This run uses the ASAP7 PDK with modified .lib files. The gates' delay, capacitance and power values were changed, so the results differ from those of the original ASAP7. The other PDK files (.lef, .gds, wire RC) are unchanged.

File: config.mk
export PLATFORM = asap7
export DESIGN_NAME = fetch_unit
export DESIGN_NICKNAME = d
export VERILOG_FILES = /design/src/rtl/cpu_pkg.sv /design/src/rtl/fetch_queue.sv /design/src/rtl/fetch_unit.sv
export SDC_FILE = /design/constraint.sdc
export NUM_CORES = 1
export LEC_CHECK = 0
export ABC_AREA = 0
export BUFFER_PORTS_ARGS = -buffer_cell BUFx2_ASAP7_75t_R
export CORE_MARGIN = 1.5
export CORE_UTILIZATION = 62
export CORNER = TC
export CTS_CLUSTER_DIAMETER = 25
export DETAILED_ROUTE_END_ITERATION = 12
export PLACE_DENSITY = 0.87
export SLEW_MARGIN = 0
export SYNTH_ARGS = -nofsm -noshare
export SYNTH_HDL_FRONTEND = slang
export SYNTH_SLANG_ARGS = --single-unit
export TC_NLDM_LIB_FILES = /design/modified/asap7sc7p5t_AO_RVT_TT_nldm_211120.lib /design/modified/asap7sc7p5t_INVBUF_RVT_TT_nldm_220122.lib /design/modified/asap7sc7p5t_OA_RVT_TT_nldm_211120.lib /design/modified/asap7sc7p5t_SIMPLE_RVT_TT_nldm_211120.lib /design/modified/asap7sc7p5t_SEQ_RVT_TT_nldm_220123.lib
File: constraint.sdc
# times in ps, capacitances in fF
create_clock -name clk -period 340 [get_ports clk]
set_input_delay 34 -clock clk [delete_from_list [all_inputs] [get_ports clk]]
set_output_delay 34 -clock clk [all_outputs]
set_load 2 [all_outputs]
File: src/rtl/cpu_pkg.sv
// cpu_pkg: shared widths, fetch queue state encoding and entry type
package cpu_pkg;
  localparam int ADDR_W  = 9;
  localparam int INSTR_W = 16;
  typedef enum logic [1:0] {Q_EMPTY = 2'd0, Q_ONE = 2'd1, Q_FULL = 2'd2} qstate_e;
  typedef struct packed {
    logic [INSTR_W-1:0] instr;
    logic [ADDR_W-1:0]  addr;
  } entry_t;
  function automatic logic [1:0] q_count(qstate_e s);
    return s == Q_FULL ? 2'd2 : s == Q_ONE ? 2'd1 : 2'd0;
  endfunction
  function automatic qstate_e q_state(logic [1:0] n);
    return n == 2'd0 ? Q_EMPTY : n == 2'd1 ? Q_ONE : Q_FULL;
  endfunction
endpackage

File: src/rtl/fetch_queue.sv
// fetch_queue: 2-entry {instr, addr} buffer, slot0 is the head
module fetch_queue
  import cpu_pkg::*;
(
  input  logic       clk,
  input  logic       rst,
  input  logic       push,
  input  entry_t     push_e,
  input  logic       pop,
  input  logic       flush,
  output entry_t     head,
  output logic [1:0] occ
);
  entry_t s0_q, s0_d, s1_q, s1_d;
  qstate_e st_q, st_d;
  logic [1:0] kept;
  // a push lands in the lowest slot left free after this cycle's pop
  always_comb begin
    kept = q_count(st_q) - {1'b0, pop && st_q != Q_EMPTY};
    s0_d = (pop && st_q == Q_FULL) ? s1_q : s0_q;
    s1_d = s1_q;
    if (push && kept == 2'd0) s0_d = push_e;
    if (push && kept != 2'd0) s1_d = push_e;
    st_d = flush ? Q_EMPTY : q_state(kept + {1'b0, push});
  end
  always_ff @(posedge clk) begin
    if (rst) begin
      s0_q <= '0;
      s1_q <= '0;
      st_q <= Q_EMPTY;
    end else begin
      s0_q <= s0_d;
      s1_q <= s1_d;
      st_q <= st_d;
    end
  end
  assign head = s0_q;
  assign occ  = q_count(st_q);
endmodule

File: src/rtl/fetch_unit.sv
// fetch_unit: fetch PC, single in-flight code read tracking and read issue
module fetch_unit
  import cpu_pkg::*;
(
  input  logic               clk,
  input  logic               reset,
  input  logic               in_ir_consume,
  input  logic               in_pc_load,
  input  logic [ADDR_W-1:0]  in_pc_value,
  input  logic [INSTR_W-1:0] in_code_data,
  output logic               out_code_rd_en,
  output logic [ADDR_W-1:0]  out_code_addr,
  output logic [INSTR_W-1:0] out_ir,
  output logic               out_ir_valid,
  output logic [ADDR_W-1:0]  out_ir_pc,
  output logic               out_busy
);
  logic [ADDR_W-1:0] fetch_pc_q, fetch_pc_d, inflight_addr_q, inflight_addr_d;
  logic inflight_q, inflight_d, issue;
  logic [1:0] occ;
  entry_t head;
  // a redirect squashes the returning word and suppresses issue this cycle
  always_comb begin
    issue = !reset && !in_pc_load &&
            (occ + {1'b0, inflight_q} < 2'd2 || (in_ir_consume && occ != 2'd0));
    fetch_pc_d = in_pc_load ? in_pc_value : issue ? fetch_pc_q + ADDR_W'(1) : fetch_pc_q;
    inflight_d = issue;
    inflight_addr_d = issue ? fetch_pc_q : inflight_addr_q;
  end
  always_ff @(posedge clk) begin
    if (reset) begin
      fetch_pc_q      <= '0;
      inflight_q      <= 1'b0;
      inflight_addr_q <= '0;
    end else begin
      fetch_pc_q      <= fetch_pc_d;
      inflight_q      <= inflight_d;
      inflight_addr_q <= inflight_addr_d;
    end
  end
  fetch_queue u_queue (
    .clk   (clk),
    .rst   (reset),
    .push  (inflight_q && !in_pc_load),
    .push_e('{instr: in_code_data, addr: inflight_addr_q}),
    .pop   (in_ir_consume && !in_pc_load),
    .flush (in_pc_load),
    .head  (head),
    .occ   (occ)
  );
  assign out_code_rd_en = issue;
  assign out_code_addr  = fetch_pc_q;
  assign out_ir         = head.instr;
  assign out_ir_pc      = head.addr;
  assign out_ir_valid   = occ != 2'd0;
  assign out_busy       = occ != 2'd2 || inflight_q;
endmodule

File: asap7_excerpts/config.mk
# From asap7/config.mk (excerpt)
# A value set with ?= is a default, which the design's own settings replace.
export DONT_USE_CELLS          = *x1p*_ASAP7* *xp*_ASAP7*
export DONT_USE_CELLS          += SDF* ICG*
export PLACE_DENSITY ?= 0.60
export MIN_ROUTING_LAYER       ?= M2
export MIN_CLK_ROUTING_LAYER   ?= M4
export MAX_ROUTING_LAYER       ?= M7
File: asap7_excerpts/tech.lef
# From asap7/lef/asap7_tech_1x_201209.lef (excerpt)
LAYER M2
  TYPE ROUTING ;
  DIRECTION HORIZONTAL ;
  WIDTH 0.018 ;
  PITCH 0.045 0.036 ;
END M2
LAYER M3
  TYPE ROUTING ;
  DIRECTION VERTICAL ;
  PITCH 0.036 ;
  WIDTH 0.018 ;
END M3
LAYER M4
  TYPE ROUTING ;
  DIRECTION HORIZONTAL ;
  PITCH 0.048 ;
  WIDTH 0.024 ;
END M4
LAYER M5
  TYPE ROUTING ;
  DIRECTION VERTICAL ;
  PITCH 0.048 ;
  WIDTH 0.024 ;
END M5
LAYER M6
  TYPE ROUTING ;
  DIRECTION HORIZONTAL ;
  PITCH 0.064 ;
  WIDTH 0.032 ;
END M6
LAYER M7
  TYPE ROUTING ;
  DIRECTION VERTICAL ;
  PITCH 0.064 ;
  WIDTH 0.032 ;
  TYPE ROUTING ;
  DIRECTION VERTICAL ;
END M7
# From asap7/lef/asap7sc7p5t_28_R_1x_220121a.lef (excerpt)
SITE asap7sc7p5t
  CLASS CORE ;
  SIZE 0.054 BY 0.270 ;
END asap7sc7p5t
File: asap7_excerpts/setRC.tcl
# From asap7/setRC.tcl (excerpt)
# Resistance in kohm and capacitance in fF, per um of wire. Final timing uses extracted values instead.
set_layer_rc -layer M2 -resistance 4.62311E-02 -capacitance 1.84542E-01
set_layer_rc -layer M3 -resistance 3.63251E-02 -capacitance 1.53955E-01
set_layer_rc -layer M4 -resistance 2.03083E-02 -capacitance 1.89434E-01
set_layer_rc -layer M5 -resistance 1.93005E-02 -capacitance 1.71593E-01
set_layer_rc -layer M6 -resistance 1.18619E-02 -capacitance 1.76146E-01
set_layer_rc -layer M7 -resistance 1.25311E-02 -capacitance 1.47030E-01
set_wire_rc -signal -resistance 3.23151E-02 -capacitance 1.73323E-01
set_wire_rc -clock -resistance 5.13971E-02 -capacitance 1.44549E-01
File: asap7_excerpts/modified/cells.lib
/* Modified .lib (not the original ASAP7 values) */
/* An excerpt, not the whole library; the values are the modified ones that the flow read. It holds,
   for a selection of cell families, the type with the most total area after synthesis (run 1). It
   also covers part of the worst setup path after layout (run 1). Delay tables are given for some
   arcs of that path, cut to the rows and columns near its slews and loads. The other tables are
   samples, cut to their first index points. All files have the units and conditions of the first.
   Everything else is left out. */
/* /design/modified/asap7sc7p5t_AO_RVT_TT_nldm_211120.lib (modified) */
library (asap7sc7p5t_AO_RVT_TT_nldm_211120) {
  delay_model : table_lookup;
  capacitive_load_unit (1,ff);
  leakage_power_unit : "1pW";
  time_unit : "1ps";
  voltage_unit : "1V";
  nom_voltage : 0.7;
  lu_table_template (delay_template_7x7_x1) {
    variable_1 : input_net_transition;
    variable_2 : total_output_net_capacitance;
  }
  cell (AO21x1_ASAP7_75t_R) {
    area : 0.08748;
    leakage_power () {
      value : 67.9465;
    }
    pin (Y) {
      direction : output;
      function : "(A1 * A2) + (B)";
      max_capacitance : 46.08;
      timing () {
        related_pin : "A1";
        timing_sense : positive_unate;
        timing_type : combinational;
        cell_rise (delay_template_7x7_x1) {
          index_1 ("5, 10, 20");
          index_2 ("0.72, 1.44, 2.88");
          values ( \
            "14.9774, 17.917, 23.2587", \
            "15.9726, 18.9108, 24.2476", \
            "17.8006, 20.742, 26.0896" \
          );
        }
      }
    }
    pin (A1) {
      direction : input;
      capacitance : 0.472621;
      rise_capacitance : 0.472621;
      fall_capacitance : 0.465357;
    }
    pin (A2) {
      direction : input;
      capacitance : 0.484517;
      rise_capacitance : 0.484517;
      fall_capacitance : 0.484168;
    }
    pin (B) {
      direction : input;
      capacitance : 0.485126;
      rise_capacitance : 0.479833;
      fall_capacitance : 0.485126;
    }
  }
}
/* /design/modified/asap7sc7p5t_INVBUF_RVT_TT_nldm_220122.lib (modified) */
library (asap7sc7p5t_INVBUF_RVT_TT_nldm_211120) {
  lu_table_template (delay_template_7x7_x1) {
    variable_1 : input_net_transition;
    variable_2 : total_output_net_capacitance;
  }
  power_lut_template (power_template_7x7_x1) {
    variable_1 : input_transition_time;
    variable_2 : total_output_net_capacitance;
  }
  cell (BUFx2_ASAP7_75t_R) {
    area : 0.0729;
    leakage_power () {
      value : 81.8556;
    }
    pin (Y) {
      direction : output;
      function : "A";
      max_capacitance : 92.16;
      timing () {
        related_pin : "A";
        timing_sense : positive_unate;
        timing_type : combinational;
        cell_fall (delay_template_7x7_x1) {
          index_1 ("10, 20");
          index_2 ("1.44, 2.88, 5.76");
          values ( \
            "13.9065, 16.025, 19.6568", \
            "16.4457, 18.5052, 22.0907" \
          );
        }
      }
      internal_power () {
        related_pin : "A";
        rise_power (power_template_7x7_x1) {
          index_1 ("5, 10, 20");
          index_2 ("1.44, 2.88, 5.76");
          values ( \
            "0.114703, 0.120189, 0.125142", \
            "0.112298, 0.117328, 0.122937", \
            "0.10729, 0.110501, 0.114103" \
          );
        }
      }
    }
    pin (A) {
      direction : input;
      capacitance : 0.512908;
      rise_capacitance : 0.512908;
      fall_capacitance : 0.512861;
    }
  }
  cell (INVx1_ASAP7_75t_R) {
    area : 0.04374;
    leakage_power () {
      value : 23.0215;
    }
    pin (Y) {
      direction : output;
      function : "!A";
      max_capacitance : 46.08;
      timing () {
        related_pin : "A";
        timing_sense : negative_unate;
        timing_type : combinational;
        cell_rise (delay_template_7x7_x1) {
          index_1 ("10, 20, 40");
          index_2 ("1.44, 2.88, 5.76");
          values ( \
            "7.20186, 10.734, 17.8176", \
            "9.46653, 13.1221, 20.1237", \
            "12.8331, 17.5064, 24.7764" \
          );
        }
      }
    }
    pin (A) {
      direction : input;
      capacitance : 0.626127;
      rise_capacitance : 0.626127;
      fall_capacitance : 0.625843;
    }
  }
}
/* /design/modified/asap7sc7p5t_OA_RVT_TT_nldm_211120.lib (modified) */
library (asap7sc7p5t_OA_RVT_TT_nldm_211120) {
  lu_table_template (delay_template_7x7_x1) {
    variable_1 : input_net_transition;
    variable_2 : total_output_net_capacitance;
  }
  power_lut_template (power_template_7x7_x1) {
    variable_1 : input_transition_time;
    variable_2 : total_output_net_capacitance;
  }
  cell (OA211x2_ASAP7_75t_R) {
    area : 0.11664;
    leakage_power () {
      value : 109.328;
    }
    pin (Y) {
      direction : output;
      function : "(A1 * B * C) + (A2 * B * C)";
      max_capacitance : 92.16;
      internal_power () {
        related_pin : "C";
        when : "(!A1 * A2 * B)";
        rise_power (power_template_7x7_x1) {
          index_1 ("5, 10, 20");
          index_2 ("1.44, 2.88, 5.76");
          values ( \
            "0.155083, 0.160177, 0.166686", \
            "0.153459, 0.158668, 0.165623", \
            "0.152302, 0.157111, 0.163649" \
          );
        }
      }
    }
    pin (A1) {
      direction : input;
      capacitance : 0.458806;
      rise_capacitance : 0.454136;
      fall_capacitance : 0.458806;
    }
    pin (A2) {
      direction : input;
      capacitance : 0.485894;
      rise_capacitance : 0.485652;
      fall_capacitance : 0.485894;
    }
    pin (B) {
      direction : input;
      capacitance : 0.370183;
      rise_capacitance : 0.370183;
      fall_capacitance : 0.364296;
    }
    pin (C) {
      direction : input;
      capacitance : 0.380187;
      rise_capacitance : 0.380187;
      fall_capacitance : 0.372105;
    }
  }
  cell (OA21x2_ASAP7_75t_R) {
    area : 0.10206;
    pin (Y) {
      direction : output;
      function : "(A1 * B) + (A2 * B)";
      max_capacitance : 92.16;
      timing () {
        related_pin : "A1";
        timing_sense : positive_unate;
        timing_type : combinational;
        cell_rise (delay_template_7x7_x1) {
          index_1 ("10, 20");
          index_2 ("11.52, 23.04");
          values ( \
            "32.8585, 49.866", \
            "35.2501, 52.2504" \
          );
        }
      }
    }
    pin (A1) {
      direction : input;
      capacitance : 0.521403;
      rise_capacitance : 0.514316;
      fall_capacitance : 0.521403;
    }
    pin (A2) {
      direction : input;
      capacitance : 0.549798;
      rise_capacitance : 0.548889;
      fall_capacitance : 0.549798;
    }
    pin (B) {
      direction : input;
      capacitance : 0.538295;
      rise_capacitance : 0.538295;
      fall_capacitance : 0.531204;
    }
  }
}
/* /design/modified/asap7sc7p5t_SIMPLE_RVT_TT_nldm_211120.lib (modified) */
library (asap7sc7p5t_SIMPLE_RVT_TT_nldm_211120) {
  lu_table_template (delay_template_7x7_x1) {
    variable_1 : input_net_transition;
    variable_2 : total_output_net_capacitance;
  }
  cell (AND2x2_ASAP7_75t_R) {
    area : 0.08748;
    leakage_power () {
      value : 107.846;
    }
    pin (Y) {
      direction : output;
      function : "(A * B)";
      max_capacitance : 92.16;
    }
    pin (A) {
      direction : input;
      capacitance : 0.584824;
      rise_capacitance : 0.584824;
      fall_capacitance : 0.568825;
    }
    pin (B) {
      direction : input;
      capacitance : 0.63685;
      rise_capacitance : 0.63649;
      fall_capacitance : 0.63685;
    }
  }
  cell (AND3x1_ASAP7_75t_R) {
    area : 0.08748;
    pin (Y) {
      direction : output;
      function : "(A * B * C)";
      max_capacitance : 46.08;
      timing () {
        related_pin : "B";
        timing_sense : positive_unate;
        timing_type : combinational;
        cell_rise (delay_template_7x7_x1) {
          index_1 ("5, 10, 20");
          index_2 ("1.44, 2.88");
          values ( \
            "19.2284, 23.8848", \
            "20.0442, 24.6901", \
            "21.6573, 26.2966" \
          );
        }
      }
    }
    pin (A) {
      direction : input;
      capacitance : 0.713604;
      rise_capacitance : 0.712813;
      fall_capacitance : 0.713604;
    }
    pin (B) {
      direction : input;
      capacitance : 0.669148;
      rise_capacitance : 0.669148;
      fall_capacitance : 0.654732;
    }
    pin (C) {
      direction : input;
      capacitance : 0.668271;
      rise_capacitance : 0.668271;
      fall_capacitance : 0.652525;
    }
  }
  cell (NAND2x1_ASAP7_75t_R) {
    area : 0.08748;
    leakage_power () {
      value : 40.1436;
    }
    pin (Y) {
      direction : output;
      function : "(!A) + (!B)";
      max_capacitance : 46.08;
      timing () {
        related_pin : "A";
        timing_sense : negative_unate;
        timing_type : combinational;
        cell_rise (delay_template_7x7_x1) {
          index_1 ("5, 10, 20");
          index_2 ("0.72, 1.44");
          values ( \
            "9.02808, 11.6069", \
            "10.5205, 13.184", \
            "13.7031, 16.3164" \
          );
        }
      }
    }
    pin (A) {
      direction : input;
      capacitance : 1.15851;
      rise_capacitance : 1.15851;
      fall_capacitance : 1.11615;
    }
    pin (B) {
      direction : input;
      capacitance : 1.15869;
      rise_capacitance : 1.15695;
      fall_capacitance : 1.15869;
    }
  }
  cell (NOR2x1_ASAP7_75t_R) {
    area : 0.08748;
    leakage_power () {
      value : 73.0359;
    }
    pin (Y) {
      direction : output;
      function : "(!A * !B)";
      max_capacitance : 46.08;
      timing () {
        related_pin : "A";
        timing_sense : negative_unate;
        timing_type : combinational;
        cell_rise (delay_template_7x7_x1) {
          index_1 ("5, 10");
          index_2 ("0.72, 1.44");
          values ( \
            "7.02708, 9.15136", \
            "8.16553, 10.3066" \
          );
        }
      }
    }
    pin (A) {
      direction : input;
      capacitance : 0.821115;
      rise_capacitance : 0.790269;
      fall_capacitance : 0.821115;
    }
    pin (B) {
      direction : input;
      capacitance : 0.834088;
      rise_capacitance : 0.834088;
      fall_capacitance : 0.832062;
    }
  }
  cell (OR3x1_ASAP7_75t_R) {
    area : 0.08748;
    leakage_power () {
      value : 45.4418;
    }
    pin (Y) {
      direction : output;
      function : "(A) + (B) + (C)";
      max_capacitance : 46.08;
      timing () {
        related_pin : "A";
        timing_sense : positive_unate;
        timing_type : combinational;
        cell_rise (delay_template_7x7_x1) {
          index_1 ("5, 10, 20");
          index_2 ("0.72, 1.44");
          values ( \
            "8.7811, 10.8009", \
            "9.88706, 11.903", \
            "11.7846, 13.8054" \
          );
        }
      }
    }
    pin (A) {
      direction : input;
      capacitance : 0.668405;
      rise_capacitance : 0.668405;
      fall_capacitance : 0.666036;
    }
    pin (B) {
      direction : input;
      capacitance : 0.62496;
      rise_capacitance : 0.61217;
      fall_capacitance : 0.62496;
    }
    pin (C) {
      direction : input;
      capacitance : 0.625283;
      rise_capacitance : 0.611299;
      fall_capacitance : 0.625283;
    }
  }
  cell (XNOR2x1_ASAP7_75t_R) {
    area : 0.17496;
    leakage_power () {
      value : 106.88;
    }
    pin (Y) {
      direction : output;
      function : "(A * B) + (!A * !B)";
      max_capacitance : 46.08;
      timing () {
        related_pin : "A";
        timing_sense : positive_unate;
        timing_type : combinational;
        when : "B";
        cell_rise (delay_template_7x7_x1) {
          index_1 ("5, 10, 20");
          index_2 ("0.72, 1.44");
          values ( \
            "14.1046, 15.6947", \
            "15.1551, 16.6752", \
            "17.4457, 18.9582" \
          );
        }
      }
    }
    pin (A) {
      direction : input;
      capacitance : 1.24604;
      rise_capacitance : 1.21882;
      fall_capacitance : 1.24604;
    }
    pin (B) {
      direction : input;
      capacitance : 1.24341;
      rise_capacitance : 1.23446;
      fall_capacitance : 1.24341;
    }
  }
}
/* /design/modified/asap7sc7p5t_SEQ_RVT_TT_nldm_220123.lib (modified) */
library (asap7sc7p5t_SEQ_RVT_TT_nldm_220123) {
  lu_table_template (delay_template_7x7) {
    variable_1 : input_net_transition;
    variable_2 : total_output_net_capacitance;
  }
  power_lut_template (passive_power_template_7x1) {
    variable_1 : input_transition_time;
  }
  cell (DFFHQNx1_ASAP7_75t_R) {
    area : 0.2916;
    leakage_power () {
      value : 112.571;
    }
    pin (QN) {
      direction : output;
      function : "IQN";
      max_capacitance : 46.08;
      timing () {
        related_pin : "CLK";
        timing_sense : non_unate;
        timing_type : rising_edge;
        cell_fall (delay_template_7x7) {
          index_1 ("10, 20, 40");
          index_2 ("5.76, 11.52");
          values ( \
            "48.2525, 61.866", \
            "50.4135, 64.0317", \
            "54.1292, 67.7576" \
          );
        }
      }
    }
    pin (CLK) {
      direction : input;
      capacitance : 0.441504;
      rise_capacitance : 0.441254;
      fall_capacitance : 0.441504;
      internal_power () {
        when : "(!D * !QN)";
        fall_power (passive_power_template_7x1) {
          index_1 ("5, 10, 20");
          values ( \
            "0.59679, 0.593221, 0.587086" \
          );
        }
      }
    }
    pin (D) {
      direction : input;
      capacitance : 0.519704;
      rise_capacitance : 0.519704;
      fall_capacitance : 0.516807;
    }
    ff (IQN,IQNN) {
      clocked_on : "CLK";
      next_state : "!D";
    }
  }
}
The following results are with the modified .lib, not the original.
-- Word-level counts from Yosys, hierarchy flattened
Cells that the tools add are included.
- add/subtract/negate cells: 4
- $lt $le $gt $ge: 1
- equal/unequal tests: 4
- mux-type cells: 7
- reduce and logical (&&, ||, !) cells: 21
- operators with widths (cell ; count):
    2-to-1 mux 25 bit ; 2
    2-to-1 mux 9 bit ; 2
    nonzero test 2 bit ; 5
    adder 9 x 1 -> 9 bit, second input constant ; 1
    logical AND 1 bit ; 9
    adder 2 x 1 -> 2 bit ; 2
    == test 2 x 1 -> 1 bit, second input constant ; 2
    zero test 2 bit ; 2
    2-to-1 mux 2 bit ; 2
    OR reduction 3 bit ; 1
    == test 2 bit, second input constant ; 1
    zero test 1 bit ; 2
    logical OR 1 bit ; 2
    less-than comparator 2 bit, second input constant ; 1
    != test 2 bit, second input constant ; 1
    subtractor 2 x 1 -> 2 bit ; 1
    2-to-1 mux 1 bit ; 1
- register bits after elaboration: 71
- bits of input ports: 29

-- Depth between registers and ports, before layout
Gate-level depths: netlist (run 1).
- depth after elaboration: 9
- mapped depth: 9
- gate-level depth less buffers: 6

-- Cells and area by module
From an unflattened synthesis (run 1), not the netlist that was laid out.
- cell total of the unflattened synthesis: 458
- area total of the unflattened synthesis: 58.072 um^2
- modules (own cells, without submodules) (module ; times used ; cells each ; area an instance (um^2)):
    fetch_queue ; 1 ; 328 ; 42.238
    fetch_unit ; 1 ; 130 ; 15.834

-- Worst setup path before layout (run 1)
Ideal clock, no wire load.
- path kind: register to register
- from: register u_queue.st_q[0]
- to: register u_queue.s0_q, in the netlist u_queue.head[0]
- setup time: 3.3 ps
- arrival: 179.6 ps
- setup slack: 157.1 ps
- stages on the path, launching flop included: 8
- path buffers: 2
- clock period less this slack: 182.9 ps
- cells stage by stage: DFFHQNx1 NOR2x2 XNOR2x1 OR3x1 BUFx6f BUFx4f OA211x2 OA21x2
- word-level cells in the longest chain between the ends: 7
- elaborated cells between the ends (all ways): 12
- RTL lines (what ; RTL line ; RTL):
    from (decl) ; fetch_queue.sv:15 ; qstate_e st_q, st_d;
    from (signal assigned) ; fetch_queue.sv:34 ; st_q <= st_d;
    == test 2 x 1 -> 1 bit ; cpu_pkg.sv:11 ; return s == Q_FULL ? 2'd2 : s == Q_ONE ? 2'd1 : 2'd0;
    2-to-1 mux 1 bit ; cpu_pkg.sv:11 ;
    2-to-1 mux 2 bit ; cpu_pkg.sv:11 ;
    subtractor 2 x 1 -> 2 bit ; fetch_queue.sv:19 ; kept = q_count(st_q) - {1'b0, pop && st_q != Q_EMPTY};
    zero test 2 bit ; fetch_queue.sv:22 ; if (push && kept == 2'd0) s0_d = push_e;
    logical AND 1 bit ; fetch_queue.sv:22 ;
    2-to-1 mux 25 bit or nonzero test 2 bit (tied branches) ; n/a ;
    to (signal assigned) ; fetch_queue.sv:28 ; s0_q <= '0;
    to (signal assigned) ; fetch_queue.sv:32 ; s0_q <= s0_d;
    to (decl) ; fetch_queue.sv:14 ; entry_t s0_q, s0_d, s1_q, s1_d;
Several ways; a longest one is shown, not always the timed one.
A chain may end at the register's enable or synchronous reset.

-- Final worst setup path (run 1)
- from: register inflight_q
- to: output out_code_rd_en
- word-level cells in the longest chain between the ends: 4
- RTL lines (what ; RTL line ; RTL):
    from (decl) ; fetch_unit.sv:19 ; logic inflight_q, inflight_d, issue;
    from (signal assigned) ; fetch_unit.sv:37 ; inflight_q <= inflight_d;
    adder 2 x 1 -> 2 bit ; fetch_unit.sv:25 ; (occ + {1'b0, inflight_q} < 2'd2 || (in_ir_consume && occ != 2'd0));
    less-than comparator 2 bit ; fetch_unit.sv:25 ;
    logical OR 1 bit ; fetch_unit.sv:25 ;
    logical AND 1 bit ; fetch_unit.sv:24 ; issue = !reset && !in_pc_load &&
    to (decl) ; fetch_unit.sv:11 ; output logic out_code_rd_en,
No other way between the ends.

-- The excerpt's cells in the synthesized netlist (run 1)
- instances and area (cell ; count ; total area (um^2)):
    DFFHQNx1 ; 71 ; 20.704
    OA211x2 ; 58 ; 6.765
    BUFx2 ; 59 ; 4.301
    NAND2x1 ; 38 ; 3.324
    INVx1 ; 72 ; 3.149
    OA21x2 ; 27 ; 2.756
    AND2x2 ; 27 ; 2.362
    AO21x1 ; 26 ; 2.274
    NOR2x1 ; 11 ; 0.962
    AND3x1 ; 10 ; 0.875
    OR3x1 ; 9 ; 0.787
    XNOR2x1 ; 1 ; 0.175
    other types (19) ; 39 ; 4.957
    all cells ; 448 ; 53.392

-- Cell delays on the worst setup path of the routed design (run 1)
With extracted wires. A load is pins plus wire; the timer also models wire resistance, so a delay can differ from the table's value at that load.
- path kind: register to output
- clock arrival at the launching flip-flop: 41.0 ps
- arc by arc (cell ; timing arc ; edge in and out ; input wire delay (ps) ; slew at the input (ps) ; fanout ; load (fF) ; cell delay (ps)):
    DFFHQNx1 ; CLK->QN ; rise->fall ; 0.0 ; 23.9 ; 7 ; 6.25 ; 52.0
    INVx1 ; A->Y ; fall->rise ; 0.6 ; 38.5 ; 4 ; 2.51 ; 15.9
    AND3x1 ; B->Y ; rise->rise ; 0.2 ; 19.4 ; 3 ; 2.30 ; 24.2
    OA21x2 ; A1->Y ; rise->rise ; 0.1 ; 19.6 ; 15 ; 16.11 ; 40.6
    INVx5 ; A->Y ; rise->fall ; 3.5 ; 60.1 ; 10 ; 9.31 ; 13.6
    BUFx2 ; A->Y ; fall->fall ; 1.1 ; 18.4 ; 1 ; 2.29 ; 17.2
- arrival: 210.2 ps
- data required time: 306.0 ps
- setup slack: 95.8 ps

The following results are with the modified .lib, not the original.
==> results of run 1 <==
-- report_power, final --
part / switching (W) / leakage (nW) / internal (W)
Sequential: 0.0000102 / 7.71 / 0.000270
Clock: 0.0000801 / 0.788 / 0.0000350
Combinational: 0.0000334 / 23.3 / 0.0000249
-- logic make-up after synthesis --
family,after synthesis,share of synthesized area (%)
AND/OR/NAND/NOR,110,18.7
buffers and inverters,138,15.6
XOR/XNOR,3,0.928
AO/OA/AOI/OAI,126,26.1
flip-flops,71,38.8
-- cell usage after synthesis, drive strengths merged, types with 3 or more instances --
master and count:
AND2 28, AO221 4, DFFHQN 71, AOI21 3, AOI211 4, OA21 27
OA211 58, NOR2 12, OR3 9, OR4 4, BUF 65, NAND2 38
AO21 26, INV 73, AND3 10, AND4 5
-- flip-flops by register name, indices dropped and copies added (netlist names) --
register	flops
inflight_addr_q	9
inflight_q	1
out_code_addr	9
u_queue.head	25
u_queue.s1_q	25
u_queue.st_q	2
-- worst max-delay path: cells and delay by family, from the launching register on --
kind / cells / cell delay (ps)
compound gates: 1 / 41
simple gates: 1 / 24
buf+inv: 3 / 47
flops: 1 / 52
-- per-stage QoR --
| step | instance area (um^2) | std cells | hold WS [ps] | setup WS (ps) |
|---|---|---|---|---|
| after floorplan | 53.4 | 448 | 41.6 | 157 |
| after global placement | 55.3 | 518 | 43.4 | 108 |
| after detailed placement | 55.3 | 518 | 45.0 | 103 |
| after CTS | 56.7 | 534 | 7.89 | 97.7 |
| after global routing | 56.7 | 534 | 5.23 | 87.7 |
| final | 56.7 | 534 | 8.56 | 95.8 |
-- area by class of cell --
type,count,area (um^2),area share [%]
inverters,73,3.25,5.74
well taps,66,1.92,3.40
clock buffers,12,1.08,1.90
repair buffers,69,5.09,8.98
multi-input cells,239,24.4,43.0
flip-flops and latches,71,20.7,36.5
clock inverters,4,0.233,0.412
-- metal layers --
| metal | routed length (um) | share of wire (%) | up-vias | global-route usage, % |
|---|---|---|---|---|
| M2 | 367 | 39 | 1886 | 17.0 |
| M4 | 91 | 9.7 | 36 | 3.02 |
| M5 | 37 | 3.9 | 0 | 2.67 |
| M3 | 440 | 47 | 215 | 14.5 |
| M7 | 0 | 0 | - | 0 |
| M6 | 0 | 0 | 0 | 0 |
| M1 | - | - | 1477 | - |
-- how the worst max path moves through the flow --
stage | start | endpoint | slack [ps] | cells past startpoint
final | inflight_q | out_code_rd_en | 96 | 5
after global routing | u_queue.st_q[0] | u_queue.head[24] | 88 | 6
after CTS | u_queue.st_q[0] | u_queue.head[24] | 98 | 6
after detailed placement | u_queue.st_q[0] | u_queue.head[4] | 103 | 6
after global placement | u_queue.st_q[0] | u_queue.head[4] | 108 | 6
after floorplan | u_queue.st_q[0] | u_queue.head[0] | 157 | 7
==> run summary, run 1 <==
Synth Register Bits = 71
crit-path max FO = 15
Mapped Area = 53.4 um^2
clock tree sinks = 71
area growth from synthesis to layout = 6.12%
Core Region = 82.3 um^2
most common cell after layout, fill and taps aside = BUFx2
fin nets = 492
critical path class = reg2out
status = completed
Die Span Y = 12.3 um
asr flop ratio synth = 0%
Worst Path Required = 306 ps
R2R Path End = u_queue.head[18]
DRC viols = 0
Pre-antenna DRT Iters = 4
Avg Cell Area, Syn = 0.119 um^2
hold depth = 2
hold path start = reset
pwr dens = 8000 nW/um^2
CP cell instances = INVx1 > AND3x1 > OA21x2 > INVx5 > BUFx2
worst skew pair latency = 41 ps
Finish-stage setup viols = 0
Post-Synthesis Cells = 448
most frequent cells in the layout = 75 x BUFx2, 72 x INVx1, 71 x DFFHQNx1, 58 x OA211x2, 38 x NAND2x1
Slowest-stage cell, CP = DFFHQNx1
H-tree depth = 3
1st-iter DRT viols = 145
vias in the first global route = 3353
Worst setup EP type = primary output
clock skew = 4.34 ps
Power Total = 0.000454 W
share of cells above drive strength 1 = 43.6%
f_max = 4.09 GHz
final core utilization = 68.9%
GRT Total Usage = 7.58%
Worst Setup Start Kind = register
Top Ports = 66
sequential-to-total area share from yosys stat = 38.8%
Routability Congestion = 0.535
Post-CTS Resized = 0
vias = 3614
YS warnings = 1
DRT antenna net count = 0
ANT cells = 0
Initial Utilization = 64.9%
RSZ-0062 raised after global routing = no
Clock Pin Slew Worst Setup and Hold Paths = 24 ps
Slew HR = 59.6%
setup_tns = 0 ps
largest area contributor in the netlist = DFFHQNx1
CTS Buf Count = 9
number of post-CTS setup repair buffers = 0
RR Startpoint = u_queue.st_q[0]
Worst EP arrival = 210 ps
Hold Buf Count CTS = 0
max cap viols = 0
grt total ovfl = 0
Layout fillers = 448
Final min period = 244 ps
vias per std cell = 6.77
DRT Wirelength = 937 um
Top FF cell, synth = DFFHQNx1
CTS tree = done
maximum VDD drop = 2.09 mV
first-pass GRT wire length = 1530 um
largest cells by area after synthesis = DFFHQNx1 39%, OA211x2 13%, BUFx2 8.1%
Distinct cells, synth = 31
# port buffers = 65
Clock Tree Root = BUFx2
slew at the pin with the worst max-slew slack = 129 ps
min-delay worst type = in2reg
die width = 12.3 um
Max clock buf depth = 2
Reg2Reg Setup Slack = 96 ps
post-synth top area share = 38.8%
Mapped Nets = 477
row cnt = 33
HPWL after DPL = 654 um
Hold Path Sink = inflight_addr_q[7]
Final Hold Fails = 0
final max-slew violation count = 0
Pleak = 31.8 nW
largest net degree at the start of global routing = 51
CP peak stage delay = 52 ps
Tcrit/Tclk final = 71.8%
path depth of the worst reg2reg path = 6
Wirelength per Cell = 1.75 um
Die ar. = 151 um^2
Note: power is estimated with default switching activity, not from simulation.
==> run 2, diff against run 1 <==
CORE_UTILIZATION = 57   (was 62)
PLACE_DENSITY = 0.81   (was 0.87)
clock period = 240 ps   (was 340 ps; I/O delays follow)
The following results are with the modified .lib, not the original.
==> run 2 against run 1 <==
  * Clock power grew 61%
  * Cell count increased by 4.7%
  * Via count grew 2.7%
  * Global-route usage down 0.33 points
  * Setup slack got worse by 74 ps
  * Clock skew up 0.086 ps
  * Combinational power up 51%
  * Largest cell class unchanged
  * Highest routed layer unchanged
==> run summary, run 2 (synthesized netlist as in run 1, its figures left out) <==
M4 Use GR = 3.13%
GRT Total Usage = 7.25%
ANT cells = 0
first-pass GRT wire length = 1570 um
hold depth = 2
critical path class = reg2out
CTS Buf Count = 9
pwr dens = 11400 nW/um^2
most common cell after layout, fill and taps aside = BUFx2
clock tree sinks = 71
Initial Utilization = 58.5%
wire length on M4 = 98 um
clock skew = 4.42 ps
CTS tree = done
M2 wire length = 388 um
maximum VDD drop = 3.46 mV
crit-path max FO = 10
vias per std cell = 6.64
slew at the pin with the worst max-slew slack = 92.2 ps
Pre-antenna DRT Iters = 4
worst skew pair latency = 43 ps
area growth from synthesis to layout = 9.94%
1st-iter DRT viols = 119
# port buffers = 65
vias = 3710
hold slack = 3.69 ps
Pleak = 33.3 nW
DRT Wirelength = 950 um
DRT antenna net count = 0
max cap viols = 0
largest net degree at the start of global routing = 51
Most Crowded Layer GR = M2
GRT M2 Usage = 17.0%
path depth of the worst reg2reg path = 6
share of power burned in the clock network = 27.7%
Worst setup EP type = primary output
final core utilization = 64.3%
H-tree depth = 3
Clock Tree Root = BUFx2
vias in the first global route = 3387
Wirelength per Cell = 1.70 um
sequential share of power = 59.2%
Tcrit/Tclk final = 90.8%
Max clock buf depth = 2
Die Span Y = 12.7 um
M3 routed WL = 434 um
Worst EP arrival = 194 ps
Net Sw Power = 0.000194 W
Final min period = 218 ps
share of cells above drive strength 1 = 46.0%
die width = 12.7 um
part of the power in combinational logic = 13.1%
Finish-stage setup viols = 0
HPWL after DPL = 652 um
Routability Congestion = 0.525
switch share = 29.0%
Die ar. = 161 um^2
setup_tns = 0 ps
Core Region = 91.3 um^2
DRC viols = 0
final max-slew violation count = 0
most frequent cells in the layout = 87 x BUFx2, 72 x INVx1, 71 x DFFHQNx1, 58 x OA211x2, 38 x NAND2x1
grt total ovfl = 0
min-delay worst type = in2reg
Top Ports = 66
Clock Pin Slew Worst Setup and Hold Paths = 27 ps
status = completed
Worst Path Required = 216 ps
M3 Use GR = 13.2%
Final Hold Fails = 0
row cnt = 35
f_max = 4.59 GHz
Slew HR = 71.2%
fin nets = 513
Worst Setup Start Kind = register
Int Pwr = 0.000475 W
RSZ-0062 raised after global routing = no
[run 2: final cells by class]
type / count / area (um^2)
inverters: 73 / 3.25
flip-flops and latches: 71 / 20.7
clock buffers: 10 / 0.977
multi-input cells: 239 / 24.4
repair buffers: 90 / 6.85
clock inverters: 6 / 0.496
fillers: 503 / 32.6
well taps: 70 / 2.04
[run 2: critical path, stage by stage (launching register included)]
cell      delay [ps]
DFFHQNx1          52
INVx1             17
AND3x1            24
OA21x2            29
INVx5             10
BUFx2             16
[run 2: metal layers]
layer,vias to the layer above,share of wire [%]
M4,38,10
M2,1924,41
M7,-,0
M3,229,46
M5,0,2.9
M1,1519,-
M6,0,0
[run 2: power groups by stage]
stage | logic [W] | clock network, W | registers, W
finish | 0.0000879 | 0.000185 | 0.000396
floorplan | 0.0000699 | 0 | 0.000409
global route | 0.0000933 | 0.000199 | 0.000397
detailed placement | 0.0000837 | 0 | 0.000411
global placement | 0.0000830 | 0 | 0.000411
CTS | 0.0000845 | 0.000186 | 0.000396
[run 2: what timing repair did]
item,CTS,global route
setup buffers,0,4
hold buffers,2,11
gates resized for setup,0,0
endpoints found under the hold margin,3,11
endpoints found under the setup margin,0,1
[run 2: stage by stage]
stage | setup WS (ps) | total power, W | std cells | cell area [um^2]
6_report | 22.0 | 0.000669 | 559 | 58.7
5_1_grt | 14.0 | 0.000688 | 559 | 58.7
4_1_cts | 5.04 | 0.000666 | 544 | 57.5
3_5_place_dp | 44.7 | 0.000495 | 526 | 55.9
3_3_place_gp | 46.1 | 0.000494 | 526 | 55.9
2_1_floorplan | 57.1 | 0.000478 | 448 | 53.4
[run 2: worst paths after layout]
path / start / endpoint / slack, ps
worst min-delay path: in_code_data[1] / u_queue.s1_q[10] / 4
worst max-delay path: u_queue.st_q[0] / out_code_rd_en / 22
worst max register to register: u_queue.st_q[0] / u_queue.head[7] / 34
worst min register to register: out_code_addr[4] / inflight_addr_q[4] / 42
==> run 3, diff against run 2 <==
clock period = 249 ps   (was 240 ps; I/O delays follow)
The following results are with the modified .lib, not the original.
==> run 3 against run 2 <==
  * Register-to-register slack lost 2 ps
  * Die area unchanged
  * Cell area shrank 1.7%
  * Non-clock buffer count is 14 lower
  * Critical path depth is the same
  * Cell count fell by 2.5%
  * Core utilization shrank 1.1 points
==> run summary, run 3 (synthesized netlist as in run 1, its figures left out) <==
status = completed
DRT Wirelength = 935 um
Routability Congestion = 0.512
largest net degree at the start of global routing = 56
CTS Buf Count = 9
area growth from synthesis to layout = 8.11%
HPWL after DPL = 654 um
Top Ports = 66
row cnt = 35
Worst Setup Start Kind = register
Clock Pin Slew Worst Setup and Hold Paths = 25 ps
critical path class = reg2out
dpl ws = 38.6 ps
hold slack = 4.09 ps
DRC viols = 0
Wirelength per Cell = 1.72 um
worst skew pair latency = 41 ps
Finish-stage setup viols = 0
most frequent cells in the layout = 78 x BUFx2, 72 x INVx1, 71 x DFFHQNx1, 58 x OA211x2, 38 x NAND2x1
share of power burned in the clock network = 28.5%
vias in the first global route = 3364
Clock Tree Root = BUFx2
Die ar. = 161 um^2
max cap viols = 0
vias = 3620
1st-iter DRT viols = 91
ANT cells = 0
Hold Buf Count CTS = 2
Max clock buf depth = 2
Worst Path Required = 224 ps
Die Span Y = 12.7 um
Initial Utilization = 58.5%
share of cells above drive strength 1 = 44.4%
Final min period = 234 ps
pwr dens = 11200 nW/um^2
Final Hold Fails = 0
Worst EP arrival = 209 ps
GRT Total Usage = 7.09%
die width = 12.7 um
Post-Place Cell Area = 55.9 um^2
number of post-CTS setup repair buffers = 0
Worst setup EP type = primary output
Net Sw Power = 0.000177 W
grt total ovfl = 0
Tcrit/Tclk final = 93.8%
fin nets = 499
Layout fillers = 504
# port buffers = 65
most common cell after layout, fill and taps aside = BUFx2
slew at the pin with the worst max-slew slack = 109 ps
H-tree depth = 3
final max-slew violation count = 0
Pre-antenna DRT Iters = 3
Int Pwr = 0.000470 W
Setup WS post-layout = 15.4 ps
Post-CTS Resized = 0
crit-path max FO = 15
part of the power in combinational logic = 12.5%
final instance area = 57.7 um^2
Core Region = 91.3 um^2
setup_tns = 0 ps
min-delay worst type = in2reg
Pleak = 32.8 nW
first-pass GRT wire length = 1550 um
clock skew = 3.72 ps
CTS tree = done
f_max = 4.28 GHz
sequential share of power = 59.0%
switch share = 27.4%
Slew HR = 65.9%
vias per std cell = 6.64
DRT antenna net count = 0
maximum VDD drop = 3.46 mV
clock tree sinks = 71
RSZ-0062 raised after global routing = no
[run 3: stage by stage]
| step | util (%) | std cells | power [W] |
|---|---|---|---|
| 6_report | 63.2 | 545 | 0.000647 |
| 5_1_grt | 63.2 | 545 | 0.000665 |
| 4_1_cts | 63.1 | 544 | 0.000649 |
| 3_5_place_dp | 61.2 | 526 | 0.000477 |
| 3_3_place_gp | 61.2 | 526 | 0.000476 |
| 2_1_floorplan | - | 448 | 0.000461 |
[run 3: metal layers]
layer	share of wire (%)	wire length (um)	global-route usage, %	vias up
M1	-	-	-	1491
M2	41	380	16.7	1899
M3	46	434	13.0	194
M4	9.5	89	2.61	36
M5	3.3	31	2.44	0
M6	0	0	0	0
M7	0	0	0	-
[run 3: power by group through the flow]
stage / combinational [W] / clock [W] / sequential, W
final: 0.0000810 / 0.000185 / 0.000382
after global routing: 0.0000860 / 0.000196 / 0.000382
after global placement: 0.0000798 / 0 / 0.000396
after detailed placement: 0.0000806 / 0 / 0.000396
after floorplan: 0.0000673 / 0 / 0.000394
after CTS: 0.0000813 / 0.000186 / 0.000382
[run 3: critical path, stage by stage, from the launching register on]
cell	delay, ps
DFFHQNx1	52
INVx1	16
AND3x1	24
OA21x2	39
INVx5	14
BUFx2	17
[run 3: path summary, 6_finish.rpt]
kind                         start            endpoint  slack [ps]  cells after the start
setup / recovery        inflight_q      out_code_rd_en          15                      5
hold / removal      in_pc_value[7]    out_code_addr[7]           4                      2
setup reg to reg   u_queue.st_q[0]    u_queue.head[18]          32                      5
hold reg to reg   out_code_addr[4]  inflight_addr_q[4]          41                      1
[run 3: final cells by class]
class	instances	area, um^2	share of cell area [%]
clock inverter	4	0.262	0.455
timing repair buffer	76	5.72	9.90
multi-input combinational	239	24.4	42.2
tap	70	2.04	3.54
inverter	73	3.25	5.63
sequential	71	20.7	35.9
clock buffer	12	1.37	2.37
